File: config.mk
export PLATFORM = ihp-sg13g2
export DESIGN_NAME = vga_fb_reader
export DESIGN_NICKNAME = d
export VERILOG_FILES = /design/src/rtl/vga_timing_pkg.sv /design/src/rtl/vga_timing_gen.sv /design/src/rtl/vga_fb_reader.sv
export SDC_FILE = /design/constraint.sdc
export NUM_CORES = 1
export LEC_CHECK = 0
export BUFFER_PORTS_ARGS = -buffer_cell sg13g2_buf_2
export CORE_MARGIN = 24
export CORE_UTILIZATION = 56
export CTS_CLUSTER_DIAMETER = 50
export DETAILED_ROUTE_END_ITERATION = 16
export GPL_TIMING_DRIVEN = 1
export HOLD_SLACK_MARGIN = 0.1
export PLACE_DENSITY = 0.84
export RECOVER_POWER = 25
export SETUP_SLACK_MARGIN = 0.05
export SYNTH_ARGS = -nofsm -noshare
export SYNTH_HDL_FRONTEND = slang
export SYNTH_HIERARCHICAL = 1
export SYNTH_SLANG_ARGS = --single-unit
export TNS_END_PERCENT = 1
File: constraint.sdc
create_clock -name r_clk -period 4.4 [get_ports r_clk]
set_input_delay 0 -clock r_clk [delete_from_list [all_inputs] [get_ports r_clk]]
set_output_delay 0 -clock r_clk [all_outputs]
set_load 0.03 [all_outputs]
File: src/rtl/vga_timing_pkg.sv
// rtl/vga_timing_pkg.sv - shared 640x480@60 raster constants and timing derivation helpers
//
// Purpose: default VGA timing, sync polarity and frame size shared by the
// display reader and the capture side, plus helpers that derive totals and
// sync windows from active/porch/sync widths. Also holds the RGB444 colour-bar
// table used when the reader is built with TEST_PATTERN_EN.
package vga_timing_pkg;

  localparam int H_ACTIVE_DEF = 640;
  localparam int H_FP_DEF     = 16;
  localparam int H_SYNC_DEF   = 96;
  localparam int H_BP_DEF     = 48;
  localparam int V_ACTIVE_DEF = 480;
  localparam int V_FP_DEF     = 10;
  localparam int V_SYNC_DEF   = 2;
  localparam int V_BP_DEF     = 33;
  localparam bit SYNC_POL_DEF = 1'b0;

  // Frame size shared with the writer side of the frame buffer.
  localparam int FRAME_PIXELS = H_ACTIVE_DEF * V_ACTIVE_DEF;

  function automatic int timing_total(input int active, input int fp, input int sync, input int bp);
    return active + fp + sync + bp;
  endfunction

  // Sync window is [sync_start, sync_end) in counter units.
  function automatic int sync_start(input int active, input int fp);
    return active + fp;
  endfunction

  function automatic int sync_end(input int active, input int fp, input int sync);
    return active + fp + sync;
  endfunction

  // Eight vertical bars, left to right: white, yellow, cyan, green,
  // magenta, red, blue, black.
  function automatic logic [11:0] bar_rgb444(input logic [2:0] idx);
    logic [11:0] c;
    case (idx)
      3'd0:    c = 12'hFFF;
      3'd1:    c = 12'hFF0;
      3'd2:    c = 12'h0FF;
      3'd3:    c = 12'h0F0;
      3'd4:    c = 12'hF0F;
      3'd5:    c = 12'hF00;
      3'd6:    c = 12'h00F;
      default: c = 12'h000;
    endcase
    return c;
  endfunction

endpackage

File: src/rtl/vga_timing_gen.sv
// rtl/vga_timing_gen.sv - VGA h/v raster counters with active/sync decode and frame_start
//
// Purpose: raster position counters advanced by pix_en, decoded into active
// and sync flags (1 = inside region, polarity applied downstream).
// Ports:
//   clk, rstn      clock, synchronous active-low reset
//   pix_en         advance raster one pixel this cycle
//   h_cnt          registered horizontal position
//   active         h_cnt/v_cnt inside the visible area (combinational)
//   hsync, vsync   inside the sync windows (combinational)
//   frame_end      current position is the last pixel of the frame (combinational)
//   frame_start    1-clk pulse after the raster wraps to (0,0)
module vga_timing_gen
  import vga_timing_pkg::*;
#(
  parameter int H_ACTIVE = H_ACTIVE_DEF,
  parameter int H_FP     = H_FP_DEF,
  parameter int H_SYNC   = H_SYNC_DEF,
  parameter int H_BP     = H_BP_DEF,
  parameter int V_ACTIVE = V_ACTIVE_DEF,
  parameter int V_FP     = V_FP_DEF,
  parameter int V_SYNC   = V_SYNC_DEF,
  parameter int V_BP     = V_BP_DEF,
  localparam int H_TOTAL = timing_total(H_ACTIVE, H_FP, H_SYNC, H_BP),
  localparam int V_TOTAL = timing_total(V_ACTIVE, V_FP, V_SYNC, V_BP),
  localparam int HW      = $clog2(H_TOTAL),
  localparam int VW      = $clog2(V_TOTAL)
) (
  input  logic          clk,
  input  logic          rstn,
  input  logic          pix_en,
  output logic [HW-1:0] h_cnt,
  output logic          active,
  output logic          hsync,
  output logic          vsync,
  output logic          frame_end,
  output logic          frame_start
);

  localparam int HS0 = sync_start(H_ACTIVE, H_FP);
  localparam int HS1 = sync_end(H_ACTIVE, H_FP, H_SYNC);
  localparam int VS0 = sync_start(V_ACTIVE, V_FP);
  localparam int VS1 = sync_end(V_ACTIVE, V_FP, V_SYNC);

  logic [VW-1:0] v_cnt;
  logic          h_last;
  logic          v_last;

  assign h_last    = (h_cnt == HW'(H_TOTAL - 1));
  assign v_last    = (v_cnt == VW'(V_TOTAL - 1));
  assign frame_end = h_last & v_last;

  always_ff @(posedge clk) begin
    if (!rstn) begin
      h_cnt       <= '0;
      v_cnt       <= '0;
      frame_start <= 1'b0;
    end else begin
      frame_start <= pix_en & frame_end;
      if (pix_en) begin
        if (h_last) begin
          h_cnt <= '0;
          v_cnt <= v_last ? '0 : v_cnt + 1'b1;
        end else begin
          h_cnt <= h_cnt + 1'b1;
        end
      end
    end
  end

  assign active = (h_cnt < HW'(H_ACTIVE)) && (v_cnt < VW'(V_ACTIVE));
  assign hsync  = (h_cnt >= HW'(HS0)) && (h_cnt < HW'(HS1));
  assign vsync  = (v_cnt >= VW'(VS0)) && (v_cnt < VW'(VS1));

endmodule

File: src/rtl/vga_fb_reader.sv
// rtl/vga_fb_reader.sv - display-side frame buffer reader with VGA timing and RGB pipeline
//
// Purpose: walks the frame buffer read port in raster order and pipelines the
// returned pixels to the DAC with hsync/vsync delayed to stay aligned (2 clks).
// Build option: TEST_PATTERN_EN replaces read data with 8 vertical colour bars;
// the read port is driven identically either way.
// Ports:
//   r_clk, r_rstn   display clock, synchronous active-low reset
//   i_pix_en        pixel tick; raster advances one pixel per high cycle
//   o_r_en/o_r_addr frame buffer read request (data returns 1 clk later)
//   i_r_dout        frame buffer read data
//   o_rgb           pixel to DAC, 0 during blanking
//   o_hsync/o_vsync syncs at level SYNC_POL when asserted
//   o_frame_start   1-clk pulse when the raster wraps to (0,0)
module vga_fb_reader
  import vga_timing_pkg::*;
#(
  parameter int  DATA_WIDTH = 12,
  parameter int  H_ACTIVE   = H_ACTIVE_DEF,
  parameter int  H_FP       = H_FP_DEF,
  parameter int  H_SYNC     = H_SYNC_DEF,
  parameter int  H_BP       = H_BP_DEF,
  parameter int  V_ACTIVE   = V_ACTIVE_DEF,
  parameter int  V_FP       = V_FP_DEF,
  parameter int  V_SYNC     = V_SYNC_DEF,
  parameter int  V_BP       = V_BP_DEF,
  parameter bit  SYNC_POL   = SYNC_POL_DEF,
  parameter int  DEPTH      = H_ACTIVE * V_ACTIVE,
  localparam int ADDR_W     = $clog2(DEPTH),
  localparam int HW         = $clog2(timing_total(H_ACTIVE, H_FP, H_SYNC, H_BP))
) (
  input  logic                  r_clk,
  input  logic                  r_rstn,
  input  logic                  i_pix_en,
  output logic                  o_r_en,
  output logic [ADDR_W-1:0]     o_r_addr,
  input  logic [DATA_WIDTH-1:0] i_r_dout,
  output logic [DATA_WIDTH-1:0] o_rgb,
  output logic                  o_hsync,
  output logic                  o_vsync,
  output logic                  o_frame_start
);

  logic                  active;
  logic                  hsync;
  logic                  vsync;
  logic                  frame_end;
  logic [ADDR_W-1:0]     addr;
  logic                  p1_en;
  logic                  p1_active;
  logic                  p1_hs;
  logic                  p1_vs;
  logic [DATA_WIDTH-1:0] pix_data;
`ifdef TEST_PATTERN_EN
  logic [HW-1:0]         h_cnt;
  logic [HW-1:0]         h_cnt_d;
`endif

  vga_timing_gen #(
    .H_ACTIVE(H_ACTIVE), .H_FP(H_FP), .H_SYNC(H_SYNC), .H_BP(H_BP),
    .V_ACTIVE(V_ACTIVE), .V_FP(V_FP), .V_SYNC(V_SYNC), .V_BP(V_BP)
  ) u_timing (
    .clk         (r_clk),
    .rstn        (r_rstn),
    .pix_en      (i_pix_en),
`ifdef TEST_PATTERN_EN
    .h_cnt       (h_cnt),
`else
    .h_cnt       (),
`endif
    .active      (active),
    .hsync       (hsync),
    .vsync       (vsync),
    .frame_end   (frame_end),
    .frame_start (o_frame_start)
  );

  // Gated by reset so no read is issued while the raster is being cleared.
  assign o_r_en   = r_rstn & i_pix_en & active;
  assign o_r_addr = addr;

  // The last pixel of a frame is always in blanking, so the end-of-frame
  // clear never competes with an active increment. The DEPTH-1 wrap only
  // matters if DEPTH is configured smaller than the visible area.
  always_ff @(posedge r_clk) begin
    if (!r_rstn) begin
      addr <= '0;
    end else if (i_pix_en) begin
      if (frame_end) begin
        addr <= '0;
      end else if (active) begin
        addr <= (addr == ADDR_W'(DEPTH - 1)) ? '0 : addr + 1'b1;
      end
    end
  end

`ifdef TEST_PATTERN_EN
  always_comb begin
    int bar;
    bar      = (int'(h_cnt_d) * 8) / H_ACTIVE;
    pix_data = DATA_WIDTH'(bar_rgb444(3'(bar)));
  end
`else
  assign pix_data = i_r_dout;
`endif

  // Stage 1 captures the raster flags while the BRAM produces data; stage 2
  // commits pixel and syncs together only for cycles that were pixel ticks.
  always_ff @(posedge r_clk) begin
    if (!r_rstn) begin
      p1_en     <= 1'b0;
      p1_active <= 1'b0;
      p1_hs     <= 1'b0;
      p1_vs     <= 1'b0;
`ifdef TEST_PATTERN_EN
      h_cnt_d   <= '0;
`endif
      o_rgb     <= '0;
      o_hsync   <= ~SYNC_POL;
      o_vsync   <= ~SYNC_POL;
    end else begin
      p1_en     <= i_pix_en;
      p1_active <= active;
      p1_hs     <= hsync;
      p1_vs     <= vsync;
`ifdef TEST_PATTERN_EN
      h_cnt_d   <= h_cnt;
`endif
      if (p1_en) begin
        o_rgb   <= p1_active ? pix_data : '0;
        o_hsync <= p1_hs ? SYNC_POL : ~SYNC_POL;
        o_vsync <= p1_vs ? SYNC_POL : ~SYNC_POL;
      end
    end
  end

endmodule
# == After elaboration in Yosys (flattened, before gate mapping) ==
# Cells that the tools add are included.
# W data, S select, Z words.
# word_totals
wordCells,41
regBits,58
inputBits,15
out_inout_bits,35
# classes
add_sub_neg,3
order_cmp,6
muxes,8
reduce_logical,6
bitwise_logic,4
n_eq_ne,3
# op_table
op,n
$mux W19,3
$add A10 B1 Y10 const B,2
$eq A10 B10 Y1 const B,2
$lt A10 B10 Y1 const B,2
$lt A10 B9 Y1 const B,2
$mux W10,2
$add A19 B1 Y19 const B,1
$eq A19 B19 Y1 const B,1
$mux W12,1
$ge A10 B10 Y1 const B,1
$ge A10 B9 Y1 const B,1
$and A1 B1 Y1,4
$reduce_and A2 Y1,2
$logic_and A1 B1 Y1,3
$mux W1,2
$reduce_bool A2 Y1,1

# == Logic depth before layout (Yosys ltp) ==
# Gate-level depths: netlist (run 1).
# logic_depth
word_depth,4
depth_mapped,10
depth_no_buf,9

# == Hierarchy ==
# Netlist (run 1), hierarchy kept.
# modules_own_cells
mod,seq_area_each_um2,n_inst,cells_per_inst,area_each_um2
vga_fb_reader,1812.6,1,171,3100.4
vga_timing_gen,1028.8,1,115,2003.1

# == Least setup slack after synthesis (run 1) ==
# OpenSTA, ideal clock, no wires.
# synth_timing
path_kind,register to register
start,register u_timing.h_cnt[4]
end,"register addr[16], in the netlist o_r_addr[16]"
t_required_ps,4278
synth_period_minus_slack_ps,1642
slack_ps,2758
setup_ps,122
path_stages_with_launch,11
arrival_ps,1519
path_buffers,2
path_cell_list,dfrbpq_1 nand4_1 nor2_2 and3_1 buf_8 o21ai_1 buf_4 nor4_2 nand4_1 xor2_1 nor2_1
# synth_via
elab_chain_len,4
elab_cells_between_ends,7
classes_between,order compare: 1; eq/ne: 1; mux: 1; bitwise: 1; reduce/logical: 3
# synth_lines
element,line,rtl
"start, declared",vga_timing_gen.sv:32,"output logic [HW-1:0] h_cnt,"
"start signal, assigned",vga_timing_gen.sv:65,h_cnt <= h_cnt + 1'b1;
$eq A10 B10 Y1 *,vga_timing_gen.sv:49,assign h_last = (h_cnt == HW'(H_TOTAL - 1));
$and A1 B1 Y1 *,vga_timing_gen.sv:51,assign frame_end = h_last & v_last;
net frame_end,vga_fb_reader.sv:47,logic frame_end;
$reduce_bool A2 Y1 (no source line),--,
$reduce_and A2 Y1 (no source line),--,
"end signal, assigned",vga_fb_reader.sv:92,addr <= (addr == ADDR_W'(DEPTH - 1)) ? '0 : addr + 1'b1;
"end, declared",vga_fb_reader.sv:48,logic [ADDR_W-1:0] addr;
# The timed path passes the listed nets; every way through them passes the cells marked *.
# A chain may end at the register's enable or synchronous reset.

# == Final worst setup path (run 1) ==
# Same ends and word-level chain as after synthesis.

==> impl_metrics.ini, run 1 <==
[synth]
synth_area_per_cell_um2 = 17.8
yosysTopAreaCell = dfrbpq_1
synth.most_common_cell = dfrbpq_1
ys.flop_type = dfrbpq_1
ys_seq_area_share_pct = 55.7
synth_area_leaders = dfrbpq_1, nor2_1, xor2_1, nand2_1, xnor2_1
synth_warnings = 4
ys_ff_latch = 58
synth.distinct_cells = 32
synth_cells = 286
syn_area_um2 = 5100
synthTopCellsByCount = dfrbpq_1, nor2_1, xor2_1, nand2_1, nand3_1
synth_top_area_share_pct = 55.7

[sta]
holdWs_ns = 0.248
finalCritPeriodShare_pct = 45.0
timing.slew.headroom_pct = 86.5
report.final.slew_viol_count = 0
fin_skew_ns = 0.00333
setup_viol = 0
post-route-min-period_ns = 1.98
drv_fanout = 1
tns_ns = 0
fmax_ghz = 0.505
finalHoldViolations = 0
timing.final.ws_setup_ns = 2.42
worst_slew_pin_slew_ns = 0.339
rsz0062_at_grt = false

[routing]
wl_per_cell_um = 22.9
viasPerCell = 5.51
routed_wirelength_mm = 9.88
drtPass1Iterations = 4
detail-route-antenna-nets = 0
drt-initial-drc-count = 147
drc_errors = 0
vias = 2379

[critical_path]
crit_top_cell = nand4_1
r2r_start = u_timing/h_cnt[4]
r2r_end = o_r_addr[16]
crit_chain = nand4_1 > nor2_2 > and3_1 > o21ai_1 > buf_1 > nor4_2 > nand4_1 > xor2_1 > nor2_1
crit_fanout = 6
cp-endpoint = o_r_addr[16]
path_class = reg2reg
worst_r2r_path_depth = 9
cpMaxStageDelayCell = nand4_1
critPathMaxStageDelay_ns = 0.28
critPathLaunchType = register
required_ns = 4.61
r2r_setup_slack_ns = 2.42
end_kind = register
startpoint = u_timing/h_cnt[4]
worst_ep_arrival_time_ns = 2.19

[placed_design]
dp_cells = 394
post-place-ws_ns = 2.46
gp_congestion = 0.516
hpwl_mm = 6.90
dpl_cell_area_um2 = 5950
port_buffers = 49

[finish]
drive_gt1_share_pct = 12.0
fill_cells = 376
final_cell_area_um2 = 6590
nNetsFinal = 443
post-route-util_pct = 76.4
antenna_cells = 0
final_cells = 432
syn_to_final_growth_pct = 29.0

[outcome]
status = finished, violations left
violations = fanout limit

[floorplanning]
io-pin-count = 50
floorplan.initialDensity_pct = 59.2
die_width_um = 143
dieHeight_um = 143
row_count = 24
dieArea_um2 = 20600
core_um2 = 8620
n_tap_cell = 0

[clocking]
path_clk_slew_ns = 0.03
root_buffer = buf_4
hold_buffers = 15
cts_setup_buffers = 0
clock_sinks = 58
cts.repair.resized = 0
cts_buffers = 17
clock_path_buffers = 2
clk_latency_ns = 0.33
cts_tree = built
cts.htree.levels = 4

[global_routing]
grt_pass1_wl_mm = 15.4
overflow = 0
grt_pass1_vias = 2439
grt_usage_pct = 6.88
antenna_found_initial = 0
grt_start_max_net_pins = 17

[min_path]
hp-start = i_r_dout[9]
hold_path_depth = 4
worstHoldPathType = in2reg

[power_and_ir_drop]
cellPowerDensity_nw_per_um2 = 182
fin_total_pwr_mw = 1.20
max-vdd-ir-drop_mv = 2.53
leakagePower_nw = 166

[run]
maxCapViolations = 0
routing by layer:
metal | part of all wire, % | routed length (um) | vias up | GRT usage, %
Metal3 | 41 | 4050 | 54 | 10.0
Metal4 | 4.5 | 447 | 0 | 0.802
Metal5 | 0 | 0 | - | 0
Metal2 | 54 | 5390 | 1067 | 17.8
Metal1 | - | - | 1258 | -
area by class of cell:
cell class	count	area [um^2]	share of cell area (%)
Sequential cell	58	2840	43.1
Multi-Input combinational cell	209	2120	32.1
Timing Repair Buffer	75	735	11.2
Tie cell	58	421	6.39
Clock buffer	17	392	5.95
Inverter	9	49.0	0.744
Clock inverter	6	32.7	0.496
cells by family (layout without fill, tap and decap cells):
logic type	Yosys count	after routing	synth area share, %
and+or+nand+nor	147	147	26.1
DFF	58	58	55.7
xor gates and xnor gates	32	32	9.10
AOI/OAI and AO/OA	30	30	6.21
buffers and inverters	17	107	2.60
other	2	58	0.284
worst min path at each step:
stage / end / slack [ns]
global route: o_rgb[9] / 0.23
CTS: u_timing/v_cnt[8] / 0.23
finish: o_rgb[9] / 0.25
global placement: o_rgb[10] / 0.19
floorplan: o_hsync / 0.06
detailed placement: o_rgb[10] / 0.20
cells in the final DEF (no fill, tap or decap), drive strengths merged:
master and count:
a21o 2, a21oi 5, a221oi 2, a22oi 12, and2 13, and3 7
and4 3, buf 77, dfrbpq 58, dlygate4sd3 15, inv 15, nand2 22
nand2b 5, nand3 14, nand3b 2, nand4 11, nor2 50, nor2b 2
nor3 4, nor4 10, o21ai 9, or2 1, or3 1, or4 2
tiehi 58, xnor2 9, xor2 23
state kept, by name, summed over array words and instances, names as in the netlist, 10 cells and up:
| signal | flops |
|---|---|
| u_timing/h_cnt | 10 |
| o_r_addr | 19 |
| o_rgb | 12 |
| u_timing/v_cnt | 10 |
critical path, delay by kind of cell, from the launching register on:
family                 cells  cell delay (ns)
buffers and inverters      1             0.15
AND/OR/NAND/NOR            6             1.18
AO/OA/AOI/OAI              1             0.17
XOR/XNOR                   1             0.13
flip-flops                 1             0.22
power by group:
part | total, mW | internal, mW | switching (mW)
clock | 0.431 | 0.277 | 0.153
combinational | 0.0455 | 0.0178 | 0.0276
sequential | 0.724 | 0.719 | 0.00459
No activity file was read; power rests on OpenSTA's default activity.
==> run 2, diff against run 1 <==
--- a/config.mk
+++ b/config.mk
@@ -5,6 +5,7 @@
 export SDC_FILE = /design/constraint.sdc
 export NUM_CORES = 1
 export LEC_CHECK = 0
+export ABC_AREA = 1
 export BUFFER_PORTS_ARGS = -buffer_cell sg13g2_buf_2
 export CORE_MARGIN = 24
 export CORE_UTILIZATION = 56
==> constraint.sdc (replaced) <==
create_clock -name r_clk -period 1.86 [get_ports r_clk]
set_input_delay 0 -clock r_clk [delete_from_list [all_inputs] [get_ports r_clk]]
set_output_delay 0 -clock r_clk [all_outputs]
set_load 0.03 [all_outputs]
==> run 2 against run 1 <==
Effect of this change:
- the run still ends with fanout limit unresolved
- fmax up 26%
- cell area up 0.69%
- cell count is 11% higher
- die area rose by 0.31%
- via count up 8.6%
- non-clock buffer count down 1
- highest routed layer is now Metal5
==> impl_metrics.ini, run 2 <==
[outcome]
status = finished, violations left
violations = fanout limit

[finish]
syn_to_final_growth_pct = 29.3
antenna_cells = 0
mostFrequentLayoutCells = dfrbpq_1, tiehi, inv_1, nand2_1, nor2_1
final_cell_area_um2 = 6630
nNetsFinal = 490
drive_gt1_share_pct = 13.6
largest_reg_flops = 19

[critical_path]
worst_r2r_path_depth = 11
worst_ep_arrival_time_ns = 1.76
path_class = reg2reg
end_kind = register
required_ns = 2.04
crit_fanout = 8
r2r_end = o_r_addr[3]
r2r_start = u_timing/h_cnt[9]
r2r_setup_slack_ns = 0.29
critPathLaunchType = register
startpoint = u_timing/h_cnt[9]

[sta]
finalHoldViolations = 0
finalCritPeriodShare_pct = 84.5
rsz0062_at_grt = false
report.final.slew_viol_count = 0
worst_slew_pin_slew_ns = 0.225
post-route-min-period_ns = 1.57
tns_ns = 0
fin_skew_ns = 0.00401
fmax_ghz = 0.637
setup_viol = 0
drv_fanout = 1
timing.slew.headroom_pct = 91.0
holdWs_ns = 0.254

[synth]
ys.flop_type = dfrbpq_1
syn_area_um2 = 5130
synth_area_leaders = dfrbpq_1, nand2_1, nor2_1, inv_1, nor3_1
synth_top_area_share_pct = 55.4
synth_area_per_cell_um2 = 15.4
synthTopCellsByCount = dfrbpq_1, nand2_1, inv_1, nor2_1, nor3_1
synth_cells = 332
synth.distinct_cells = 29
yosysTopAreaCell = dfrbpq_1
synth_warnings = 4
ys_ff_latch = 58
ys_seq_area_share_pct = 55.4
synth.most_common_cell = dfrbpq_1

[floorplanning]
io-pin-count = 50
dieHeight_um = 144
core_um2 = 8670
die_width_um = 144
row_count = 24
n_tap_cell = 0
floorplan.initialDensity_pct = 59.2
dieArea_um2 = 20600

[placed_design]
gp_congestion = 0.510
hpwl_mm = 7.36
port_buffers = 49
dpl_cell_area_um2 = 6020

[clocking]
clock_path_buffers = 2
root_buffer = buf_4
path_clk_slew_ns = 0.03
cts.htree.levels = 4
clk_latency_ns = 0.33
cts_tree = built
cts_buffers = 17
clock_sinks = 58
cts.repair.resized = 0

[routing]
viasPerCell = 5.39
drt-initial-drc-count = 210
routed_wirelength_mm = 10.3
drc_errors = 0
wl_per_cell_um = 21.4
detail-route-antenna-nets = 0
vias = 2583
drtPass1Iterations = 4

[global_routing]
grt_pass1_vias = 2536
grt_pass1_wl_mm = 16.2
grt_start_max_net_pins = 17
overflow = 0
antenna_found_initial = 0
grt_usage_pct = 7.16

[min_path]
hp-start = p1_vs
min_to = o_vsync
worstHoldPathType = reg2reg
hold_path_depth = 1

[power_and_ir_drop]
max-vdd-ir-drop_mv = 3.18
cellPowerDensity_nw_per_um2 = 429
leakagePower_nw = 166
fin_total_pwr_mw = 2.85

[run]
maxCapViolations = 0
==> run 2: cell types whose count changed in the layout (fill, tap and decap cells not counted), sizes merged, moves of 12 or more <==
cell   delta
xor2     -23
nor3     +26
nand2    +33
and2     -12
inv      +39
a21oi    +15
==> run 2: repair_timing <==
item                                    CTS  global route
setup buffers                             0             0
hold endpoints to repair                 38             0
hold buffers                             14             0
endpoints found under the setup margin    0             0
==> run 2: how the worst max path moves through the flow <==
stage / end / slack, ns / cells past startpoint
after CTS: o_r_addr[3] / 0.30 / 11
after floorplan: o_r_addr[14] / 0.37 / 11
final: o_r_addr[3] / 0.29 / 11
after global routing: o_r_addr[3] / 0.17 / 11
after global placement: o_r_addr[1] / 0.40 / 9
after detailed placement: o_r_addr[3] / 0.31 / 11
==> run 2: report_power, final <==
part	internal, mW	switching (mW)	total, mW
sequential	1.70	0.00793	1.71
clock	0.655	0.361	1.02
combinational	0.0443	0.0756	0.120
total	2.40	0.444	2.85
==> run 2: final cells by class <==
class / instances / area, um^2
clock buffer: 17 / 392
clock inverter: 6 / 32.7
fill: 380 / 2030
inverter: 48 / 265
multi-input combinational: 218 / 1960
sequential: 58 / 2840
tie: 58 / 421
timing repair buffer: 74 / 717
==> run 2: cells by family after synthesis <==
group	share of synthesized area, %
flops	55.4
compound gates	8.59
simple gates	28.8
buf+inv	6.02
xor+xnor	0.849
other cells	0.283
==> run 2: metal layers <==
metal	share of wire [%]	wire [um]	track usage (%)
Metal2	57	5860	19.9
Metal3	38	3900	9.91
Metal4	4.6	470	0.0913
Metal5	0.35	36	0
==> run 2: worst max-delay path, stage by stage (launching register included) <==
cell and delay [ns]:
dfrbpq_1 0.21, nand2_2 0.06, nor2_1 0.06, nand3_1 0.18
nor3_2 0.14, o21ai_1 0.09, inv_1 0.13, buf_2 0.16
nand2b_1 0.09, inv_1 0.07, nand2_1 0.08, a221oi_1 0.14
==> run 2: metrics by stage <==
step	util, %	worst slack [ns]	std cells
after floorplan	-	0.373	388
after global placement	69.4	0.396	442
after detailed placement	69.4	0.309	442
after CTS	77.0	0.305	479
after global routing	76.5	0.165	479
final	76.5	0.289	479
==> run 3, diff against run 2 <==
==> constraint.sdc (replaced) <==
create_clock -name r_clk -period 1.5 [get_ports r_clk]
set_input_delay 0 -clock r_clk [delete_from_list [all_inputs] [get_ports r_clk]]
set_output_delay 0 -clock r_clk [all_outputs]
set_load 0.03 [all_outputs]
==> run 3 against run 2 <==
Effect of this change:
- the flow still finishes with violations (fanout limit)
- fmax grew 7.4%
- cell area grew 3.9%
- combinational power grew 35%
- clock-buffer cell count is the same
- clock power grew 25%
- first-iteration DRC count shrank 0.48%
- hold slack lost 0.010 ns
- critical path depth shrank 2
- total power grew 25%
- die area is the same
- global-route usage grew 0.34 points
- utilization grew 3.0 points
- critical endpoint is now o_r_addr[18]
- largest power group unchanged
- highest routed layer unchanged
==> impl_metrics.ini, run 3 (synthesis results as in run 2) <==
[outcome]
status = finished, violations left
violations = fanout limit

[global_routing]
grt_pass1_wl_mm = 16.9
antenna_found_initial = 0
grt_start_max_net_pins = 17
grt_usage_pct = 7.50
overflow = 0
grt_pass1_vias = 2660

[floorplanning]
io-pin-count = 50
n_tap_cell = 0
dieHeight_um = 144
dieArea_um2 = 20600
row_count = 24
core_um2 = 8670
die_width_um = 144
floorplan.initialDensity_pct = 59.2

[power_and_ir_drop]
cellPowerDensity_nw_per_um2 = 516
power.net_switching_mw = 0.563
intPower_mw = 2.99
comb_power_share_pct = 4.6
max-vdd-ir-drop_mv = 3.80
leakagePower_nw = 151
seqPwrFrac_pct = 59.7
clockPowerShare_pct = 35.7
sw_frac_of_total_pct = 15.8

[finish]
drive_gt1_share_pct = 15.3
mostFrequentLayoutCell = tiehi
antenna_cells = 0
mostFrequentLayoutCells = tiehi, dfrbpq_1, inv_1, buf_1, nand2_1
syn_to_final_growth_pct = 34.4
fill_cells = 367
largest_reg_flops = 19
nNetsFinal = 513

[clocking]
clock_sinks = 58
clk_latency_ns = 0.32
root_buffer = buf_4
clock_path_buffers = 2
cts_buffers = 17
cts.htree.levels = 4
path_clk_slew_ns = 0.03
cts_tree = built

[sta]
post-route-min-period_ns = 1.46
holdWs_ns = 0.243
report.final.slew_viol_count = 0
setup_viol = 0
fmax_ghz = 0.683
tns_ns = 0
timing.final.ws_setup_ns = 0.0369
finalHoldViolations = 0
timing.slew.headroom_pct = 90.1
fin_skew_ns = 0.00313
worst_slew_pin_slew_ns = 0.248
finalCritPeriodShare_pct = 97.5
drv_fanout = 1
rsz0062_at_grt = true

[routing]
wl_per_cell_um = 21.8
viasPerCell = 5.37
drtPass1Iterations = 4
routed_wirelength_mm = 11.0
drc_errors = 0
drt-initial-drc-count = 209
vias = 2696
detail-route-antenna-nets = 0

[critical_path]
critPathMaxStageDelay_ns = 0.26
cp_num_buf_inv = 0
worst_r2r_path_depth = 9
critPathLaunchType = register
crit_family = simple AND/OR/NAND/NOR gates
path_class = reg2reg
crit_chain = nand2_2 > nor2_2 > nand3_1 > nor3_2 > nand3_1 > nor3_2 > nand2_2 > nand2b_2 > nor2b_2
path_depth = 9
r2r_setup_slack_ns = 0.04
required_ns = 1.70
end_kind = register
cpMaxStageDelayCell = nand3_1
worst_ep_arrival_time_ns = 1.67
crit_fanout = 4

[min_path]
hold_path_depth = 4
worstHoldPathType = in2reg

[placed_design]
hpwl_mm = 7.26
post-place-ws_ns = 0.0449
gp_congestion = 0.527
port_buffers = 49

[run]
maxCapViolations = 0
[run 3: cell types whose count changed in the layout (fill, tap and decap cells not counted), sizes merged]
cell / change
buf: +17
dlygate4sd3: +6
[run 3: power by group through the flow]
stage / sequential, mW / combinational [mW] / clock [mW]
6_report: 2.12 / 0.162 / 1.27
5_1_grt: 2.12 / 0.180 / 1.37
4_1_cts: 2.12 / 0.152 / 1.28
3_5_place_dp: 2.14 / 0.122 / 0
2_1_floorplan: 2.16 / 0.0618 / 0
3_3_place_gp: 2.14 / 0.120 / 0
[run 3: routing by layer]
| layer | wire (um) | vias to the layer above | global-route usage [%] |
|---|---|---|---|
| Metal5 | 7 | - | 0 |
| Metal4 | 570 | 2 | 0.411 |
| Metal3 | 4340 | 86 | 10.4 |
| Metal2 | 6030 | 1203 | 20.5 |
| Metal1 | - | 1405 | - |
[run 3: worst register-to-register path: stages, from the launching register on]
cell and delay [ns]:
dfrbpq_1 0.22, nand2_2 0.07, nor2_2 0.06, nand3_1 0.16
nor3_2 0.17, nand3_1 0.26, nor3_2 0.18, nand2_2 0.08
nand2b_2 0.04, nor2b_2 0.09
[run 3: cell type report]
type,instances,area (um^2),share of cell area (%)
Multi-Input combinational cell,218,1990,28.8
Inverter,48,269,3.90
Timing Repair Buffer,97,938,13.6
Tie cell,58,421,6.11
Clock inverter,6,32.7,0.474
Clock buffer,17,392,5.69
Sequential cell,58,2850,41.4
[run 3: final timing paths]
kind / startpoint / to
max reg2reg: o_r_addr[4] / o_r_addr[18]
min reg2reg: p1_vs / o_vsync
min: i_r_dout[9] / o_rgb[9]
max: o_r_addr[4] / o_r_addr[18]
[run 3: what timing repair did]
action	4_1_cts	5_1_grt
endpoints found under the hold margin	50	14
gates resized for setup	1	12
hold buffers	19	1
pin swaps	0	6
setup endpoints to repair	1	19
setup buffers	0	14
[run 3: per-stage QoR]
stage                     std cells  power [mW]  util [%]  area (um^2)
after global placement          445        2.26      69.7         6040
final                           502        3.56      79.5         6890
after CTS                       487        3.55      78.2         6770
after global routing            502        3.67      79.5         6890
after detailed placement        445        2.26      69.7         6040
after floorplan                 388        2.22         -         5540
